===== src/rtl/mod12_seq_monitor_if.sv =====
`default_nettype none
// ============================================================================
//  Module      : mod12_seq_monitor_if
//  Description : Sample bus between a mod-12 counter front end and the
//                sequence monitor.
//                master : drives en, M, q, qb; observes the monitor status
//                slave  : the monitor itself
//                Signals:
//                  en       sample valid
//                  M        direction of the step ending at this sample (1=down)
//                  q        counter state
//                  qb       counter complement rail
//                  locked   monitor tracking
//                  carry    up-wrap pulse
//                  borrow   down-wrap pulse
//                  err      sequence / code error pulse
//                  err_cnt  saturating error count
//                  wrap_cnt signed net wrap count
//  Revision    : 1.0  initial release
// ============================================================================
interface mod12_seq_monitor_if #(
  parameter int WRAP_W = 8,
  parameter int ERR_W  = 4
);
  logic              en;
  logic              M;
  logic [3:0]        q;
  logic [3:0]        qb;
  logic              locked;
  logic              carry;
  logic              borrow;
  logic              err;
  logic [ERR_W-1:0]  err_cnt;
  logic [WRAP_W-1:0] wrap_cnt;

  modport master (
    output en, M, q, qb,
    input  locked, carry, borrow, err, err_cnt, wrap_cnt
  );

  modport slave (
    input  en, M, q, qb,
    output locked, carry, borrow, err, err_cnt, wrap_cnt
  );
endinterface
`default_nettype wire


===== src/rtl/mod12_seq_monitor.sv =====
`default_nettype none
// ============================================================================
//  Module      : mod12_seq_monitor
//  Description : Sequence monitor for a mod-MOD up/down counter. Each valid
//                sample is compared with the successor of the previous
//                sample for the applied direction. Produces registered
//                carry/borrow pulses on confirmed wraps, a signed net wrap
//                count, an error pulse and a saturating error count.
//                Ports:
//                  clk  rising-edge clock (same as the counter)
//                  rst  synchronous active-high reset
//                  mon  slave side of mod12_seq_monitor_if
//                Optional feature macro: QB_CHECK_EN
//                  defined   -> qb != ~q on a valid sample is a rail fault,
//                               handled exactly like an illegal code
//                  undefined -> qb is ignored
//                Latency: a sample presented at edge N is captured at edge N
//                and its response is visible after edge N+1.
//  Revision    : 1.0  initial release
// ============================================================================
module mod12_seq_monitor #(
  parameter int MOD    = 12,
  parameter int WRAP_W = 8,
  parameter int ERR_W  = 4
) (
  input  logic                  clk,
  input  logic                  rst,
  mod12_seq_monitor_if.slave    mon
);

  localparam logic [3:0] C_MAX = 4'(MOD - 1);

  typedef enum logic [1:0] {
    ACQ    = 2'd0,
    VERIFY = 2'd1,
    TRACK  = 2'd2
  } state_t;

  // Input capture stage
  logic       r_en;
  logic       r_m;
  logic [3:0] r_q;

  // Tracking state
  state_t     r_state;
  state_t     w_state_n;
  logic [3:0] r_prev;
  logic [3:0] w_prev_n;

  // Registered outputs
  logic              r_locked;
  logic              r_carry;
  logic              r_borrow;
  logic              r_err;
  logic [ERR_W-1:0]  r_err_cnt;
  logic [WRAP_W-1:0] r_wrap_cnt;

  logic       w_carry_n;
  logic       w_borrow_n;
  logic       w_err_n;
  logic       w_legal;
  logic       w_rail_ok;
  logic       w_ok;
  logic [3:0] w_exp;
  logic       w_match;

`ifdef QB_CHECK_EN
  logic [3:0] r_qb;

  always_ff @(posedge clk) begin
    if (rst) begin
      r_qb <= 4'hF;
    end else begin
      r_qb <= mon.qb;
    end
  end

  assign w_rail_ok = (r_qb == ~r_q);
`else
  logic unused_qb;
  assign unused_qb = ^mon.qb;
  assign w_rail_ok = 1'b1;
`endif

  always_ff @(posedge clk) begin
    if (rst) begin
      r_en <= 1'b0;
      r_m  <= 1'b0;
      r_q  <= 4'd0;
    end else begin
      r_en <= mon.en;
      r_m  <= mon.M;
      r_q  <= mon.q;
    end
  end

  assign w_legal = (r_q <= C_MAX);
  // A rail fault makes an otherwise legal code count as illegal.
  assign w_ok    = w_legal && w_rail_ok;
  assign w_exp   = r_m ? ((r_prev == 4'd0) ? C_MAX : r_prev - 4'd1)
                       : ((r_prev == C_MAX) ? 4'd0 : r_prev + 4'd1);
  assign w_match = w_ok && (r_q == w_exp);

  always_comb begin
    w_state_n  = r_state;
    w_prev_n   = r_prev;
    w_carry_n  = 1'b0;
    w_borrow_n = 1'b0;
    w_err_n    = 1'b0;
    if (r_en) begin
      case (r_state)
        ACQ: begin
          if (w_ok) begin
            w_prev_n  = r_q;
            w_state_n = VERIFY;
          end else begin
            w_err_n = 1'b1;
          end
        end
        VERIFY, TRACK: begin
          if (w_match) begin
            w_prev_n   = r_q;
            w_state_n  = TRACK;
            w_carry_n  = !r_m && (r_prev == C_MAX) && (r_q == 4'd0);
            w_borrow_n =  r_m && (r_prev == 4'd0)  && (r_q == C_MAX);
          end else if (w_ok) begin
            w_err_n   = 1'b1;
            w_prev_n  = r_q;
            w_state_n = VERIFY;
          end else begin
            w_err_n   = 1'b1;
            w_state_n = ACQ;
          end
        end
        default: begin
          w_state_n = ACQ;
        end
      endcase
    end
  end

  always_ff @(posedge clk) begin
    if (rst) begin
      r_state    <= ACQ;
      r_prev     <= 4'd0;
      r_locked   <= 1'b0;
      r_carry    <= 1'b0;
      r_borrow   <= 1'b0;
      r_err      <= 1'b0;
      r_err_cnt  <= '0;
      r_wrap_cnt <= '0;
    end else begin
      r_state  <= w_state_n;
      r_prev   <= w_prev_n;
      r_locked <= (w_state_n == TRACK);
      r_carry  <= w_carry_n;
      r_borrow <= w_borrow_n;
      r_err    <= w_err_n;
      if (w_err_n && (r_err_cnt != {ERR_W{1'b1}})) begin
        r_err_cnt <= r_err_cnt + 1'b1;
      end
      // Modular on purpose: the count is a two's-complement net value.
      if (w_carry_n) begin
        r_wrap_cnt <= r_wrap_cnt + 1'b1;
      end else if (w_borrow_n) begin
        r_wrap_cnt <= r_wrap_cnt - 1'b1;
      end
    end
  end

  assign mon.locked   = r_locked;
  assign mon.carry    = r_carry;
  assign mon.borrow   = r_borrow;
  assign mon.err      = r_err;
  assign mon.err_cnt  = r_err_cnt;
  assign mon.wrap_cnt = r_wrap_cnt;

endmodule
`default_nettype wire


===== src/flat_wrapper.sv =====
// flat-port wrapper written by rule: the top's interface ports become plain ports
module mod12_seq_monitor_flat 
#(
  parameter int MOD    = 12,
  parameter int WRAP_W = 8,
  parameter int ERR_W  = 4
)
  (clk, rst, mon_en, mon_M, mon_q, mon_qb, mon_locked, mon_carry, mon_borrow, mon_err, mon_err_cnt, mon_wrap_cnt);
  mod12_seq_monitor_if #(.WRAP_W(WRAP_W), .ERR_W(ERR_W)) mon_i ();
  input  logic clk;
  input  logic rst;
  input wire logic [$bits(mon_i.en)-1:0] mon_en;
  input wire logic [$bits(mon_i.M)-1:0] mon_M;
  input wire logic [$bits(mon_i.q)-1:0] mon_q;
  input wire logic [$bits(mon_i.qb)-1:0] mon_qb;
  output wire logic [$bits(mon_i.locked)-1:0] mon_locked;
  output wire logic [$bits(mon_i.carry)-1:0] mon_carry;
  output wire logic [$bits(mon_i.borrow)-1:0] mon_borrow;
  output wire logic [$bits(mon_i.err)-1:0] mon_err;
  output wire logic [$bits(mon_i.err_cnt)-1:0] mon_err_cnt;
  output wire logic [$bits(mon_i.wrap_cnt)-1:0] mon_wrap_cnt;
  assign mon_i.en = mon_en;
  assign mon_i.M = mon_M;
  assign mon_i.q = mon_q;
  assign mon_i.qb = mon_qb;
  assign mon_locked = mon_i.locked;
  assign mon_carry = mon_i.carry;
  assign mon_borrow = mon_i.borrow;
  assign mon_err = mon_i.err;
  assign mon_err_cnt = mon_i.err_cnt;
  assign mon_wrap_cnt = mon_i.wrap_cnt;
  mod12_seq_monitor #(.MOD(MOD), .WRAP_W(WRAP_W), .ERR_W(ERR_W)) u_core (.clk(clk), .rst(rst), .mon(mon_i));
endmodule

===== config.mk =====
export PLATFORM = ihp-sg13g2
export DESIGN_NAME = mod12_seq_monitor_flat
export DESIGN_NICKNAME = d
export VERILOG_FILES = /design/src/rtl/mod12_seq_monitor_if.sv /design/src/rtl/mod12_seq_monitor.sv /design/src/flat_wrapper.sv
export SDC_FILE = /design/constraint.sdc
export NUM_CORES = 1
export LEC_CHECK = 0
export BUFFER_PORTS_ARGS = -buffer_cell sg13g2_buf_2
export CAP_MARGIN = 10
export CORE_MARGIN = 20
export CORE_UTILIZATION = 52
export CTS_BUF_LIST = sg13g2_buf_8
export DETAILED_ROUTE_END_ITERATION = 16
export PLACE_DENSITY_LB_ADDON = 0.25
export SLEW_MARGIN = 20
export SYNTH_ARGS = -nofsm -noshare
export SYNTH_HDL_FRONTEND = slang
export SYNTH_SLANG_ARGS = --single-unit

===== constraint.sdc =====
create_clock -name clk -period 1.2 [get_ports clk]
set_input_delay 0.12 -clock clk [delete_from_list [all_inputs] [get_ports clk]]
set_output_delay 0.12 -clock clk [all_outputs]
set_load 0.01 [all_outputs]

# Word level (Yosys, flattened, before mapping)
# Index checks and enable logic that the tools add are counted.
[totals] output_inout_bits=16 reg_bits=28
[classes] eq_ne=7 n_lt_le_gt_ge=1 muxes=23 n_addsub=5 n_reduce_logical=14
[ops] op="4-bit two-way mux" n=5
[ops] op="8-bit two-way mux" n=2
[ops] op="1-bit two-way mux" n=10
[ops] op="4-bit by 1-bit adder with 4-bit output (second input constant)" n=2
[ops] op="8-bit by 1-bit adder with 8-bit output (second input constant)" n=1
[ops] op="4-bit == test (second input constant)" n=2
[ops] op="4-bit zero test" n=2
[ops] op="4-bit one-hot mux with 2 select lines" n=1
[ops] op="8-bit by 1-bit subtractor with 8-bit output (second input constant)" n=1
[ops] op="1-bit logical AND" n=6
[ops] op="2-bit two-way mux" n=3
[ops] op="2-bit == test (second input constant)" n=2
[ops] op="4-bit == test" n=1
[ops] op="4-bit <= comparator (second input constant)" n=1
[ops] op="4-bit != test (second input constant)" n=1
[ops] op="2-bit one-hot mux with 2 select lines" n=1
[ops] op="2-bit nonzero test" n=2
[ops] op="4-bit by 1-bit subtractor with 4-bit output (second input constant)" n=1
[ops] op="2-bit by 1-bit == test with 1-bit output (second input constant)" n=1
[ops] op="2-bit zero test" n=1
[ops] op="1-bit one-hot mux with 2 select lines" n=1
[ops] op="2-bit AND reduction" n=1
[ops] op="2-bit OR reduction" n=1
[ops] op="1-bit zero test" n=1

# Depth between registers and ports, before layout
# Gate-level depths: netlist of the first run.
[logic_depth] ltp_word=10 depth_mapped=9 depth_no_buf=7

# Least setup slack after synthesis of the first run
# No wires, ideal clock.
[synth_timing] path_type="register to register" start="register u_core.r_prev[0]" end="register u_core.r_err_cnt[1] (netlist: u_core.mon.err_cnt[1])" synth_period_minus_slack_ps=1371 n_path_buf=1 slack_ps=-171 stages_incl_launch_ff=9 arrival_ps=1233 path_cell_list="dfrbpq_1 > nand2b_1 > mux2_2 > a221oi_1 > xor2_1 > a221oi_1 > buf_4 > nand2_1 > a221oi_1"
[synth_between] elab_chain_len=9 elab_cells_between_ends=13 classes_between="2 x add/sub; 2 x eq/ne; 6 x mux; 3 x reduce/logical"
[synth_lines] item="from (decl)" line="mod12_seq_monitor.sv:47" text="logic [3:0] r_prev;"
[synth_lines] item="from (signal assigned)" line="mod12_seq_monitor.sv:154" text="r_prev <= w_prev_n;"
[synth_lines] item="4-bit by 1-bit adder with 4-bit output (tied with other cells)" line="mod12_seq_monitor.sv:101" text=": ((r_prev == C_MAX) ? 4'd0 : r_prev + 4'd1);"
[synth_lines] item="4-bit two-way mux, on equally long branches" line="mod12_seq_monitor.sv:101, mod12_seq_monitor.sv:100"
[synth_lines] item="4-bit two-way mux *" line="mod12_seq_monitor.sv:100" text="assign w_exp = r_m ? ((r_prev == 4'd0) ? C_MAX : r_prev - 4'd1)"
[synth_lines] item="4-bit == test *" line="mod12_seq_monitor.sv:102" text="assign w_match = w_ok && (r_q == w_exp);"
[synth_lines] item="1-bit logical AND *" line="mod12_seq_monitor.sv:102"
[synth_lines] item="1-bit two-way mux *" line="mod12_seq_monitor.sv:121" text="if (w_match) begin"
[synth_lines] item="1-bit one-hot mux with 2 select lines *" line="mod12_seq_monitor.sv:111" text="case (r_state)"
[synth_lines] item="1-bit two-way mux *" line="mod12_seq_monitor.sv:110" text="if (r_en) begin"
[synth_lines] item="1-bit logical AND *" line="mod12_seq_monitor.sv:159" text="if (w_err_n && (r_err_cnt != {ERR_W{1'b1}})) begin"
[synth_lines] item="to (signal assigned)" line="mod12_seq_monitor.sv:160" text="r_err_cnt <= r_err_cnt + 1'b1;"
[synth_lines] item="to (decl)" line="mod12_seq_monitor.sv:55" text="logic [ERR_W-1:0] r_err_cnt;"
# Mark *: on every way between the ends. The rest lies on a longest branch, timed or not.
# A chain may end at the register's enable or synchronous reset.

# Worst setup path after layout of the first run
[layout_timing] start="register u_core.r_m" end="register u_core.r_wrap_cnt[4] (netlist: u_core.mon.wrap_cnt[4])"
[layout_between] elab_chain_len=7 elab_cells_between_ends=16 classes_between="1 x eq/ne; 8 x mux; 7 x reduce/logical"
[layout_lines] item="from (decl)" line="mod12_seq_monitor.sv:41" text="logic r_m;"
[layout_lines] item="from (signal assigned)" line="mod12_seq_monitor.sv:92" text="r_m <= mon.M;"
[layout_lines] item="4-bit two-way mux / 1-bit zero test (equally long branches)" line="mod12_seq_monitor.sv:100, mod12_seq_monitor.sv:124"
[layout_lines] item="4-bit == test / 1-bit logical AND (equally long branches)" line="mod12_seq_monitor.sv:102, mod12_seq_monitor.sv:124"
[layout_lines] item="1-bit logical AND, on equally long branches" line="mod12_seq_monitor.sv:102, mod12_seq_monitor.sv:124"
[layout_lines] item="1-bit two-way mux" line="mod12_seq_monitor.sv:121"
[layout_lines] item="1-bit two-way mux" line="mod12_seq_monitor.sv:111"
[layout_lines] item="1-bit two-way mux" line="mod12_seq_monitor.sv:110"
[layout_lines] item="8-bit two-way mux / 2-bit nonzero test (equally long branches)"
[layout_lines] item="to (signal assigned)" line="mod12_seq_monitor.sv:164" text="r_wrap_cnt <= r_wrap_cnt + 1'b1;"
[layout_lines] item="to (signal assigned)" line="mod12_seq_monitor.sv:166" text="r_wrap_cnt <= r_wrap_cnt - 1'b1;"
[layout_lines] item="to (decl)" line="mod12_seq_monitor.sv:56" text="logic [WRAP_W-1:0] r_wrap_cnt;"
# Several ways; a longest one is shown, not always the timed one.

==> results of run 1 <==
power breakdown:
group          internal (mW)  switching [mW]  total, mW
Sequential              1.30          0.0173       1.31
Clock                  0.313           0.215      0.528
Combinational         0.0735          0.0832      0.157
Total                   1.68           0.315       2.00
critical path: cells and delay by family (launching register included):
kind,cells,cell delay (ns)
xor+xnor,1,0.09
flops,1,0.20
buf+inv,5,0.50
mux,1,0.12
simple gates,5,0.47
sequential cells by signal (all words and copies together) (netlist names):
register and cells:
u_core.mon.borrow 1, u_core.mon.carry 1, u_core.mon.err 1, u_core.mon.err_cnt 4, u_core.mon.locked 1, u_core.mon.wrap_cnt 8, u_core.r_en 1, u_core.r_m 1
u_core.r_prev 4, u_core.r_q 4, u_core.r_state 2
cell type report:
class / count / area, µm²
clock buffers: 5 / 118
clock inverters: 2 / 10.9
fillers: 199 / 1160
inverters: 7 / 38.1
multi-input cells: 131 / 1460
flip-flops and latches: 28 / 1380
tie cells: 28 / 203
repair buffers: 82 / 666
cells by family (layout without fill, tap and decap cells):
kind of cell / after synthesis / after routing / synth area share (%)
AND/OR/NAND/NOR: 90 / 90 / 28.8
AO/OA/AOI/OAI: 24 / 24 / 9.31
multiplexers: 5 / 5 / 3.23
buffers and inverters: 14 / 96 / 4.43
other: 1 / 28 / 0.253
flip-flops: 28 / 28 / 47.9
XOR/XNOR: 12 / 12 / 6.08
per-stage QoR:
stage          TNS, ns  power [mW]  hold WS, ns  utilization (%)  worst slack [ns]
3_3_place_gp     -1.55        1.46        0.273             69.4            -0.197
4_1_cts          -2.28        2.00        0.120             75.2            -0.241
2_1_floorplan   -0.456        1.42        0.210                -            -0.114
3_5_place_dp     -2.28        1.46        0.276             69.4            -0.260
6_report         -3.51        2.00        0.126             77.0            -0.292
5_1_grt          -5.19        2.07        0.120             77.0            -0.392
timing repair:
item / CTS / global route
setup endpoints to repair: 15 / 18
gates resized for setup: 12 / 14
setup buffers: 14 / 5
pin swaps: 9 / 10
Yosys cell counts (all sizes together):
cell	n
o21ai	3
a21oi	10
buf	7
xor2	5
nor2	17
nand3	7
a21o	4
nand4	1
or3	1
inv	7
nand2	14
nor3	9
tiehi	1
or2	2
a22oi	1
and3	2
nor2b	14
nor4	8
nand3b	2
and2	5
mux2	5
nand2b	7
a221oi	6
and4	1
xnor2	7
dfrbpq	28
layer usage:
metal   part of all wire, %  up-vias
Metal1                    -      811
Metal2                   58      665
Metal3                   35       72
Metal4                  6.5        0
Metal5                    0        -
path summary, 6_finish.rpt:
path                                              from  slack, ns  cells past startpoint                endpoint
worst max register to register              u_core.r_m      -0.29                     12  u_core.mon.wrap_cnt[4]
worst min register to register  u_core.mon.wrap_cnt[7]       0.33                      2  u_core.mon.wrap_cnt[7]
worst min-delay path                          mon_q[2]       0.13                      2           u_core.r_q[2]
worst max-delay path                        u_core.r_m      -0.29                     12  u_core.mon.wrap_cnt[4]
==> out/results.txt, run 1 <==
Run status - finished with violations
Violated checks - setup timing
Via count - 1,548
Overall Global Routing Usage - 6.01%
Global-route Metal4 utilization - 0%
Hold crit path type - primary input to flip-flop
Top cell type by total area after synthesis - dfrbpq_1
Critical Path Fanout Max - 6
WL final - 5440 µm
CP required - 1.22 ns
Non-Filler Instances - 283
H-tree levels - 2
Dpl cells - 258
CORE AREA - 5030 µm²
Die height - 114 µm
Antenna violations before repair - 0
Register area share after synthesis - 47.9%
Fmax - 0.670 GHz
Library cells used by synthesis - 31
Post-CTS Hold Fix Bufs - 0
Max stage delay on crit path - 0.20 ns
Final Slew Violations - 0
Unrepaired setup endpoints after global routing - yes
Max-cap viol count - 0
Global Route Metal3 Usage - 7.67%
Synth Cell Area - 2860 µm²
Crit-path cells - buf_2 -> nand3b_1 -> buf_2 -> nor4_2 -> buf_2 -> buf_1 -> nand2_2 -> buf_1 -> nor2b_2 -> mux2_1 -> xnor2_1 -> nor2_1
Metal2 Wirelength - 3180 µm
Root buffer cell - buf_8
DRT Pass-1 Iters - 4
Final min period - 1.49 ns
Sinks on Clock Net - 28
Port Buffers - 23
Endpoints failing setup - 18
First-pass GRT wire length - 8740 µm
GRT busiest layer - Metal2
Most used cell, CP - buf_2
PwrDens - 516 nW/µm²
Ys Warns - 1
Crit path kind - flip-flop to flip-flop
Seq cells post-synth - 28
Detail Route Antenna Nets - 0
Metal4 routed WL - 353 µm
Net count, final - 295
CTS tree - built
Share of layout cells above drive strength 1 - 21.9%
Clock Latency Late Sink - 0.14 ns
Layout Area Growth over Synthesis - 35.1%
Global placer's final weighted congestion - 0.497
CTS clock-pin slew for the worst setup and hold paths - 0.03 ns
Avg WL per Cell - 19.2 µm
Rows - 18
Final Skew - 0.00275 ns
Vias per inst - 5.47
Largest cells by area after synthesis - dfrbpq_1 (48%), nor2b_1 (4.4%), nor2_1 (4.3%), xnor2_1 (3.5%), nand2_1 (3.3%)
Post-synth top area share - 47.9%
GRT Metal2 Usage - 17.6%
DP Area - 3490 µm²
Cells after Synth - 174
CP max-delay cell - dfrbpq_2
Startpoint types - flip-flop
Final worst slack - -0.292 ns
Starting density of the core - 57.0%
Most frequent cells in the layout - buf_1 (51), buf_2 (30), tiehi (28)
Lkg Pwr - 99.1 nW
Tcrit/Tclk final - 124%
Peak VDD IR - 0.00565 V
Design area - 3870 µm²
Metal3 WL - 1910 µm
Pins over their fanout limit - 0
Worst-margin pin slew - 0.203 ns
Avg Inst Size Synth - 16.5 µm²
Top Ports - 28
Die X-Extent - 114 µm
Die ar. - 13,000 µm²
Hpwl dp - 4050 µm
Tapcells - 0
Worst-case clock buffer depth - 2
Grt ovf - 0
Initial detailed-routing violation count - 112
CP Capture Type - flip-flop
Largest net degree at the start of global routing - 9
Total CTS buffers - 5
Commonest non-fill, non-tap cell in the layout - buf_1
Antenna cells - 0
Slew HR - 91.9%
Final hold violation count - 0
Residual DRC - 0
Crit path DAT - 1.52 ns
Number of global-route vias before repair - 1,459
No activity file was read; power rests on OpenSTA's default activity.
==> run 2, diff against run 1 <==
--- a/config.mk
+++ b/config.mk
@@ -5,12 +5,12 @@
 export SDC_FILE = /design/constraint.sdc
 export NUM_CORES = 1
 export LEC_CHECK = 0
-export BUFFER_PORTS_ARGS = -buffer_cell sg13g2_buf_2
 export CAP_MARGIN = 10
 export CORE_MARGIN = 20
-export CORE_UTILIZATION = 52
+export CORE_UTILIZATION = 54
 export CTS_BUF_LIST = sg13g2_buf_8
 export DETAILED_ROUTE_END_ITERATION = 16
+export DONT_BUFFER_PORTS = 1
 export PLACE_DENSITY_LB_ADDON = 0.25
 export SLEW_MARGIN = 20
 export SYNTH_ARGS = -nofsm -noshare
==> run 2 against run 1 <==
Effect of this change:
- the run still ends with setup timing unresolved
- sequential power barely moved
- clock skew about the same
- hold slack lost 0.10 ns
- first-iteration DRC count down 28%
- core utilization fell by 6.3 points
- register-to-register slack improved by 0.02 ns
- global-route usage decreased by 0.080 points
- via count down 11%
- final cell count is 16% lower
- maximum frequency up 1.0%
- combinational power fell by 12%
==> out/results.txt, run 2 (synthesized netlist as in run 1, its figures left out) <==
Largest net degree at the start of global routing - 32 (was 9)
Detail Route Antenna Nets - 0 (unchanged)
Final min period - 1.48 ns (was 1.49 ns)
Number of global-route vias before repair - 1,304 (was 1,459)
Via count - 1,370 (was 1,548)
Antenna violations before repair - 0 (unchanged)
Final Skew - 0.00271 ns (was 0.00275 ns)
Endpoints failing setup - 15 (was 18)
Total CTS buffers - 5 (unchanged)
Slew HR - 91.1% (was 91.9%)
Pins over their fanout limit - 0 (unchanged)
Antenna cells - 0 (unchanged)
CORE AREA - 4930 µm² (was 5030 µm²)
Final hold violation count - 0 (unchanged)
Startpoint types - flip-flop (unchanged)
Top Ports - 28 (unchanged)
Die height - 113 µm (was 114 µm)
Die ar. - 12,700 µm² (was 13,000 µm²)
Worst-margin pin slew - 0.224 ns (was 0.203 ns)
Dpl cells - 226 (was 258)
Worst reg-to-reg path cell count - 8 (was 12)
DRT Pass-1 Iters - 4 (unchanged)
Hold Slack - 0.0208 ns (was 0.126 ns)
Peak VDD IR - 0.00527 V (was 0.00565 V)
Rows - 18 (unchanged)
H-tree levels - 2 (unchanged)
Commonest non-fill, non-tap cell in the layout - tiehi (was buf_1)
Global placer's final weighted congestion - 0.497 (unchanged)
Tcrit/Tclk final - 123% (was 124%)
Residual DRC - 0 (unchanged)
Port Buffers - 0 (was 23)
WHS Endpoint - u_core.mon.locked (was u_core.r_q[2])
Hold Path Stages - 1 (was 2)
Fmax - 0.677 GHz (was 0.670 GHz)
Reg area - 1380 µm² (about the same)
DP Area - 3240 µm² (was 3490 µm²)
Critical R2R Capture - u_core.mon.err_cnt[1] (was u_core.mon.wrap_cnt[4])
Sinks on Clock Net - 28 (unchanged)
Lkg Pwr - 109 nW (was 99.1 nW)
Hpwl dp - 3870 µm (was 4050 µm)
Max stage delay on crit path - 0.22 ns (was 0.20 ns)
Grt ovf - 0 (unchanged)
CP required - 1.20 ns (was 1.22 ns)
Worst-case clock buffer depth - 2 (unchanged)
Violated checks - setup timing (unchanged)
Hold crit path type - primary input to flip-flop (unchanged)
CP Capture Type - flip-flop (unchanged)
Buf/Inv on CP - 1 (was 5)
Multi-input logic area - 1420 µm² (was 1460 µm²)
PwrDens - 571 nW/µm² (was 516 nW/µm²)
Fillers - 226 (was 199)
Critical Path Fanout Max - 8 (was 6)
Max-cap viol count - 0 (unchanged)
Worst r2r src - u_core.r_prev[0] (was u_core.r_m)
Design area - 3490 µm² (was 3870 µm²)
Max FFs per register - 8 (unchanged)
Die X-Extent - 113 µm (was 114 µm)
CTS tree - built (unchanged)
Initial detailed-routing violation count - 81 (was 112)
Starting density of the core - 58.1% (was 57.0%)
Overall Global Routing Usage - 5.93% (was 6.01%)
CP max-delay cell - a221oi_1 (was dfrbpq_2)
Place WS - -0.246 ns (was -0.260 ns)
Most frequent cells in the layout - tiehi (28), buf_1 (27), dfrbpq_1 (25) (was buf_1 (51), buf_2 (30), tiehi (28))
Crit path kind - flip-flop to flip-flop (unchanged)
First-pass GRT wire length - 8060 µm (was 8740 µm)
Final worst slack - -0.277 ns (was -0.292 ns)
Crit-path cells - nand2b_1 -> mux2_2 -> a221oi_1 -> xor2_1 -> a221oi_1 -> buf_8 -> nand2_2 -> a221oi_1 (was buf_2 -> nand3b_1 -> buf_2 -> nor4_2 -> buf_2 -> buf_1 -> nand2_2 -> buf_1 -> nor2b_2 -> mux2_1 -> xnor2_1 -> nor2_1)
Crit path DAT - 1.48 ns (was 1.52 ns)
Final Slew Violations - 0 (unchanged)
Most used cell, CP - a221oi_1 (was buf_2)
Top delay family on crit path - compound AO/OA/AOI/OAI gates (was buffers and inverters)
Root buffer cell - buf_8 (unchanged)
Layout Area Growth over Synthesis - 21.7% (was 35.1%)
Share of layout cells above drive strength 1 - 13.0% (was 21.9%)
Clock Latency Late Sink - 0.15 ns (was 0.14 ns)
Unrepaired setup endpoints after global routing - yes (unchanged)
CTS clock-pin slew for the worst setup and hold paths - 0.03 ns (about the same)
Critical hold path startpoint - rst (was mon_q[2])
Tapcells - 0 (unchanged)
Avg WL per Cell - 22.0 µm (was 19.2 µm)
Post-CTS Hold Fix Bufs - 0 (unchanged)
Run status - finished with violations (unchanged)
Net count, final - 249 (was 295)
WL final - 5230 µm (was 5440 µm)
Vias per inst - 5.76 (was 5.47)
Non-Filler Instances - 238 (was 283)
R2r setup slk - -0.28 ns (was -0.29 ns)
run 2: cell count changes in the layout (fill, tap and decap cells not counted), sizes merged:
cell	before	now
buf	87	41
inv	9	10
run 2: layer usage:
metal   up-vias  GRT usage [%]  wire [µm]
Metal1      726              -          -
Metal2      602           17.5       3200
Metal3       42           7.36       1820
Metal4        0          0.308        215
Metal5        -              0          0
run 2: how the worst max path moves through the flow:
stage,from,to,slack [ns],cells after the start
6_report,u_core.r_prev[0],u_core.mon.err_cnt[1],-0.28,8
4_1_cts,u_core.r_prev[0],u_core.mon.err_cnt[1],-0.27,8
3_3_place_gp,u_core.r_prev[0],u_core.mon.err_cnt[1],-0.18,8
2_1_floorplan,u_core.r_prev[0],u_core.mon.err_cnt[1],-0.11,8
5_1_grt,u_core.r_prev[0],u_core.mon.err_cnt[1],-0.37,8
3_5_place_dp,u_core.r_prev[0],u_core.mon.err_cnt[1],-0.25,8
run 2: final cells by class:
type | count | share of cell area, %
Clock buffer | 5 | 3.38
Clock inverter | 3 | 0.468
Inverter | 7 | 1.09
Multi-Input combinational cell | 131 | 40.8
Sequential cell | 28 | 39.5
Tie cell | 28 | 5.83
Timing Repair Buffer | 36 | 8.95
run 2: repair_timing:
item / 4_1_cts / 5_1_grt
setup buffers: 0 / 5
pin swaps: 4 / 6
setup endpoints to repair: 16 / 16
gates resized for setup: 3 / 10
run 2: stage by stage:
stage | power (mW) | util (%) | TNS, ns
2_1_floorplan | 1.42 | - | -0.456
3_3_place_gp | 1.44 | 65.8 | -1.85
3_5_place_dp | 1.44 | 65.8 | -2.50
4_1_cts | 1.99 | 68.9 | -2.77
5_1_grt | 2.06 | 70.7 | -4.28
6_report | 1.99 | 70.7 | -2.83
run 2: where the power goes:
| part | switching, mW | internal (mW) |
|---|---|---|
| sequential | 0.0166 | 1.29 |
| clock | 0.226 | 0.316 |
| combinational | 0.0738 | 0.0642 |
==> run 3, diff against run 2 <==
--- a/config.mk
+++ b/config.mk
@@ -6,11 +6,14 @@
 export NUM_CORES = 1
 export LEC_CHECK = 0
 export CAP_MARGIN = 10
+export CELL_PAD_IN_SITES_DETAIL_PLACEMENT = 2
+export CELL_PAD_IN_SITES_GLOBAL_PLACEMENT = 2
 export CORE_MARGIN = 20
-export CORE_UTILIZATION = 54
+export CORE_UTILIZATION = 38
 export CTS_BUF_LIST = sg13g2_buf_8
 export DETAILED_ROUTE_END_ITERATION = 16
 export DONT_BUFFER_PORTS = 1
+export GPL_ROUTABILITY_DRIVEN = 0
 export PLACE_DENSITY_LB_ADDON = 0.25
 export SLEW_MARGIN = 20
 export SYNTH_ARGS = -nofsm -noshare
==> run 3 against run 2 <==
Effect of this change:
- the run still ends with setup timing unresolved
- power rose by 0.44%
- critical path depth rose by 2
- die area rose by 26%
- hold slack improved by 0.0025 ns
- combinational power rose by 4%
- maximum frequency fell by 9.6%
- clock power barely moved
- via count rose by 13%
- final cell count rose by 7.1%
- critical path type unchanged
- largest cell class unchanged
==> out/results.txt, run 3 (synthesized netlist as in run 1, its figures left out) <==
Run status - finished with violations (unchanged)
Violated checks - setup timing (unchanged)
Layout Area Growth over Synthesis - 26.7% (was 21.7%)
Pins over their fanout limit - 0 (unchanged)
Hold crit path type - primary input to flip-flop (unchanged)
Grt ovf - 0 (unchanged)
CP Capture Type - flip-flop (unchanged)
Crit path kind - flip-flop to flip-flop (unchanged)
Peak VDD IR - 0.00606 V (was 0.00527 V)
Clock Latency Late Sink - 0.15 ns (about the same)
Last element of the critical path - u_core.mon.err_cnt[3] (was u_core.mon.err_cnt[1])
DRT Pass-1 Iters - 4 (unchanged)
H-tree levels - 2 (unchanged)
Residual DRC - 0 (unchanged)
Max-cap viol count - 0 (unchanged)
Hold Slack - 0.0233 ns (was 0.0208 ns)
Crit-path cells - nand2b_1 -> buf_1 -> nor4_1 -> a221oi_1 -> buf_1 -> and2_1 -> a221oi_1 -> buf_4 -> nand4_1 -> a21oi_1 (was nand2b_1 -> mux2_2 -> a221oi_1 -> xor2_1 -> a221oi_1 -> buf_8 -> nand2_2 -> a221oi_1)
Max FFs per register - 8 (unchanged)
Overall Global Routing Usage - 6.71% (was 5.93%)
Most frequent cells in the layout - buf_1 (45), tiehi (28), dfrbpq_1 (25) (was tiehi (28), buf_1 (27), dfrbpq_1 (25))
CP required - 1.22 ns (was 1.20 ns)
Unrepaired setup endpoints after global routing - yes (unchanged)
Worst-margin pin slew - 0.268 ns (was 0.224 ns)
Antenna cells - 0 (unchanged)
Commonest non-fill, non-tap cell in the layout - buf_1 (was tiehi)
Worst setup path startpoint - u_core.r_prev[0] (unchanged)
Pwr Total - 2.00 mW (was 1.99 mW)
Sinks on Clock Net - 28 (unchanged)
Antenna violations before repair - 0 (unchanged)
CTS clock-pin slew for the worst setup and hold paths - 0.04 ns (was 0.03 ns)
Slew HR - 89.3% (was 91.1%)
Endpoints failing setup - 17 (was 15)
Lkg Pwr - 234 nW (was 109 nW)
Final Slew Violations - 0 (unchanged)
WL final - 7570 µm (was 5230 µm)
CORE AREA - 7190 µm² (was 4930 µm²)
CP max-delay cell - a221oi_1 (unchanged)
Final Skew - 0.00630 ns (was 0.00271 ns)
Total CTS buffers - 5 (unchanged)
Final min period - 1.63 ns (was 1.48 ns)
Starting density of the core - 39.9% (was 58.1%)
PwrDens - 551 nW/µm² (was 571 nW/µm²)
Post-CTS Hold Fix Bufs - 0 (unchanged)
Number of global-route vias before repair - 1,693 (was 1,304)
Top Ports - 28 (unchanged)
Final hold violation count - 0 (unchanged)
Setup_tns - -5.09 ns (was -2.83 ns)
Startpoint types - flip-flop (unchanged)
Vias per inst - 6.07 (was 5.76)
Tcrit/Tclk final - 136% (was 123%)
Largest net degree at the start of global routing - 32 (unchanged)
Hold Path Stages - 1 (unchanged)
Tapcells - 0 (unchanged)
Max stage delay on crit path - 0.23 ns (was 0.22 ns)
Critical R2R Capture - u_core.mon.err_cnt[3] (was u_core.mon.err_cnt[1])
Fmax - 0.612 GHz (was 0.677 GHz)
First-pass GRT wire length - 11,800 µm (was 8060 µm)
Worst-case clock buffer depth - 2 (unchanged)
Via count - 1,548 (was 1,370)
Die X-Extent - 127 µm (was 113 µm)
Critical Path Fanout Max - 7 (was 8)
Final worst slack - -0.434 ns (was -0.277 ns)
Net count, final - 267 (was 249)
Hpwl dp - 4820 µm (was 3870 µm)
R2r setup slk - -0.43 ns (was -0.28 ns)
Worst reg-to-reg path cell count - 10 (was 8)
Detail Route Antenna Nets - 0 (unchanged)
Share of layout cells above drive strength 1 - 12.5% (was 13.0%)
Port Buffers - 0 (unchanged)
Worst r2r src - u_core.r_prev[0] (unchanged)
Rows - 22 (was 18)
Crit path DAT - 1.66 ns (was 1.48 ns)
Non-Filler Instances - 255 (was 238)
Root buffer cell - buf_8 (unchanged)
Initial detailed-routing violation count - 58 (was 81)
Avg WL per Cell - 29.7 µm (was 22.0 µm)
CTS tree - built (unchanged)
Dpl cells - 230 (was 226)
Die ar. - 16,100 µm² (was 12,700 µm²)
Die height - 127 µm (was 113 µm)
[run 3: cell type report]
type | count | area [µm²]
clock buffer | 5 | 118
clock inverter | 2 | 10.9
fill | 460 | 3550
inverter | 7 | 39.9
multi-input combinational | 131 | 1420
sequential | 28 | 1380
tie | 28 | 203
timing repair buffer | 54 | 457
[run 3: worst max-delay path: cells and delay by family, from the launching register on]
family                 cells  cell delay, ns
and+or+nand+nor            4            0.49
AOI/OAI and AO/OA          3            0.42
buffers and inverters      3            0.40
DFF                        1            0.21
[run 3: what timing repair did]
action	in CTS	in global routing
pin swaps	13	8
gates cloned	0	0
setup buffers	17	2
endpoints found under the setup margin	16	17
endpoints found under the hold margin	0	0
resized for setup	11	5
[run 3: worst min path at each step]
stage / from / to / slack (ns)
after floorplan: mon_en / u_core.r_en / 0.21
after global placement: rst / u_core.r_state[1] / 0.19
after detailed placement: rst / u_core.r_state[1] / 0.19
after CTS: rst / u_core.mon.locked / 0.03
after global routing: rst / u_core.mon.locked / 0.02
final: rst / u_core.mon.locked / 0.02
[run 3: routing by layer]
metal   up-vias  track usage (%)  part of all wire (%)  wire length [µm]
Metal1      760                -                     -                 -
Metal2      745             18.2                    58              4410
Metal3       43             8.86                    37              2840
Metal4        0             1.13                   4.3               326
Metal5        -                0                     0                 0
[run 3: stage by stage]
stage	utilization (%)	setup WS (ns)	instance area [µm²]
2_1_floorplan	-	-0.114	3070
3_3_place_gp	45.4	-0.178	3260
3_5_place_dp	45.4	-0.311	3260
4_1_cts	49.8	-0.287	3580
5_1_grt	50.5	-0.557	3630
6_report	50.5	-0.434	3630
[run 3: where the power goes]
part / switching (mW) / total, mW / internal, mW
Combinational: 0.0805 / 0.143 / 0.0623
Clock: 0.229 / 0.543 / 0.313
Sequential: 0.0196 / 1.31 / 1.29
Total: 0.329 / 2.00 / 1.67
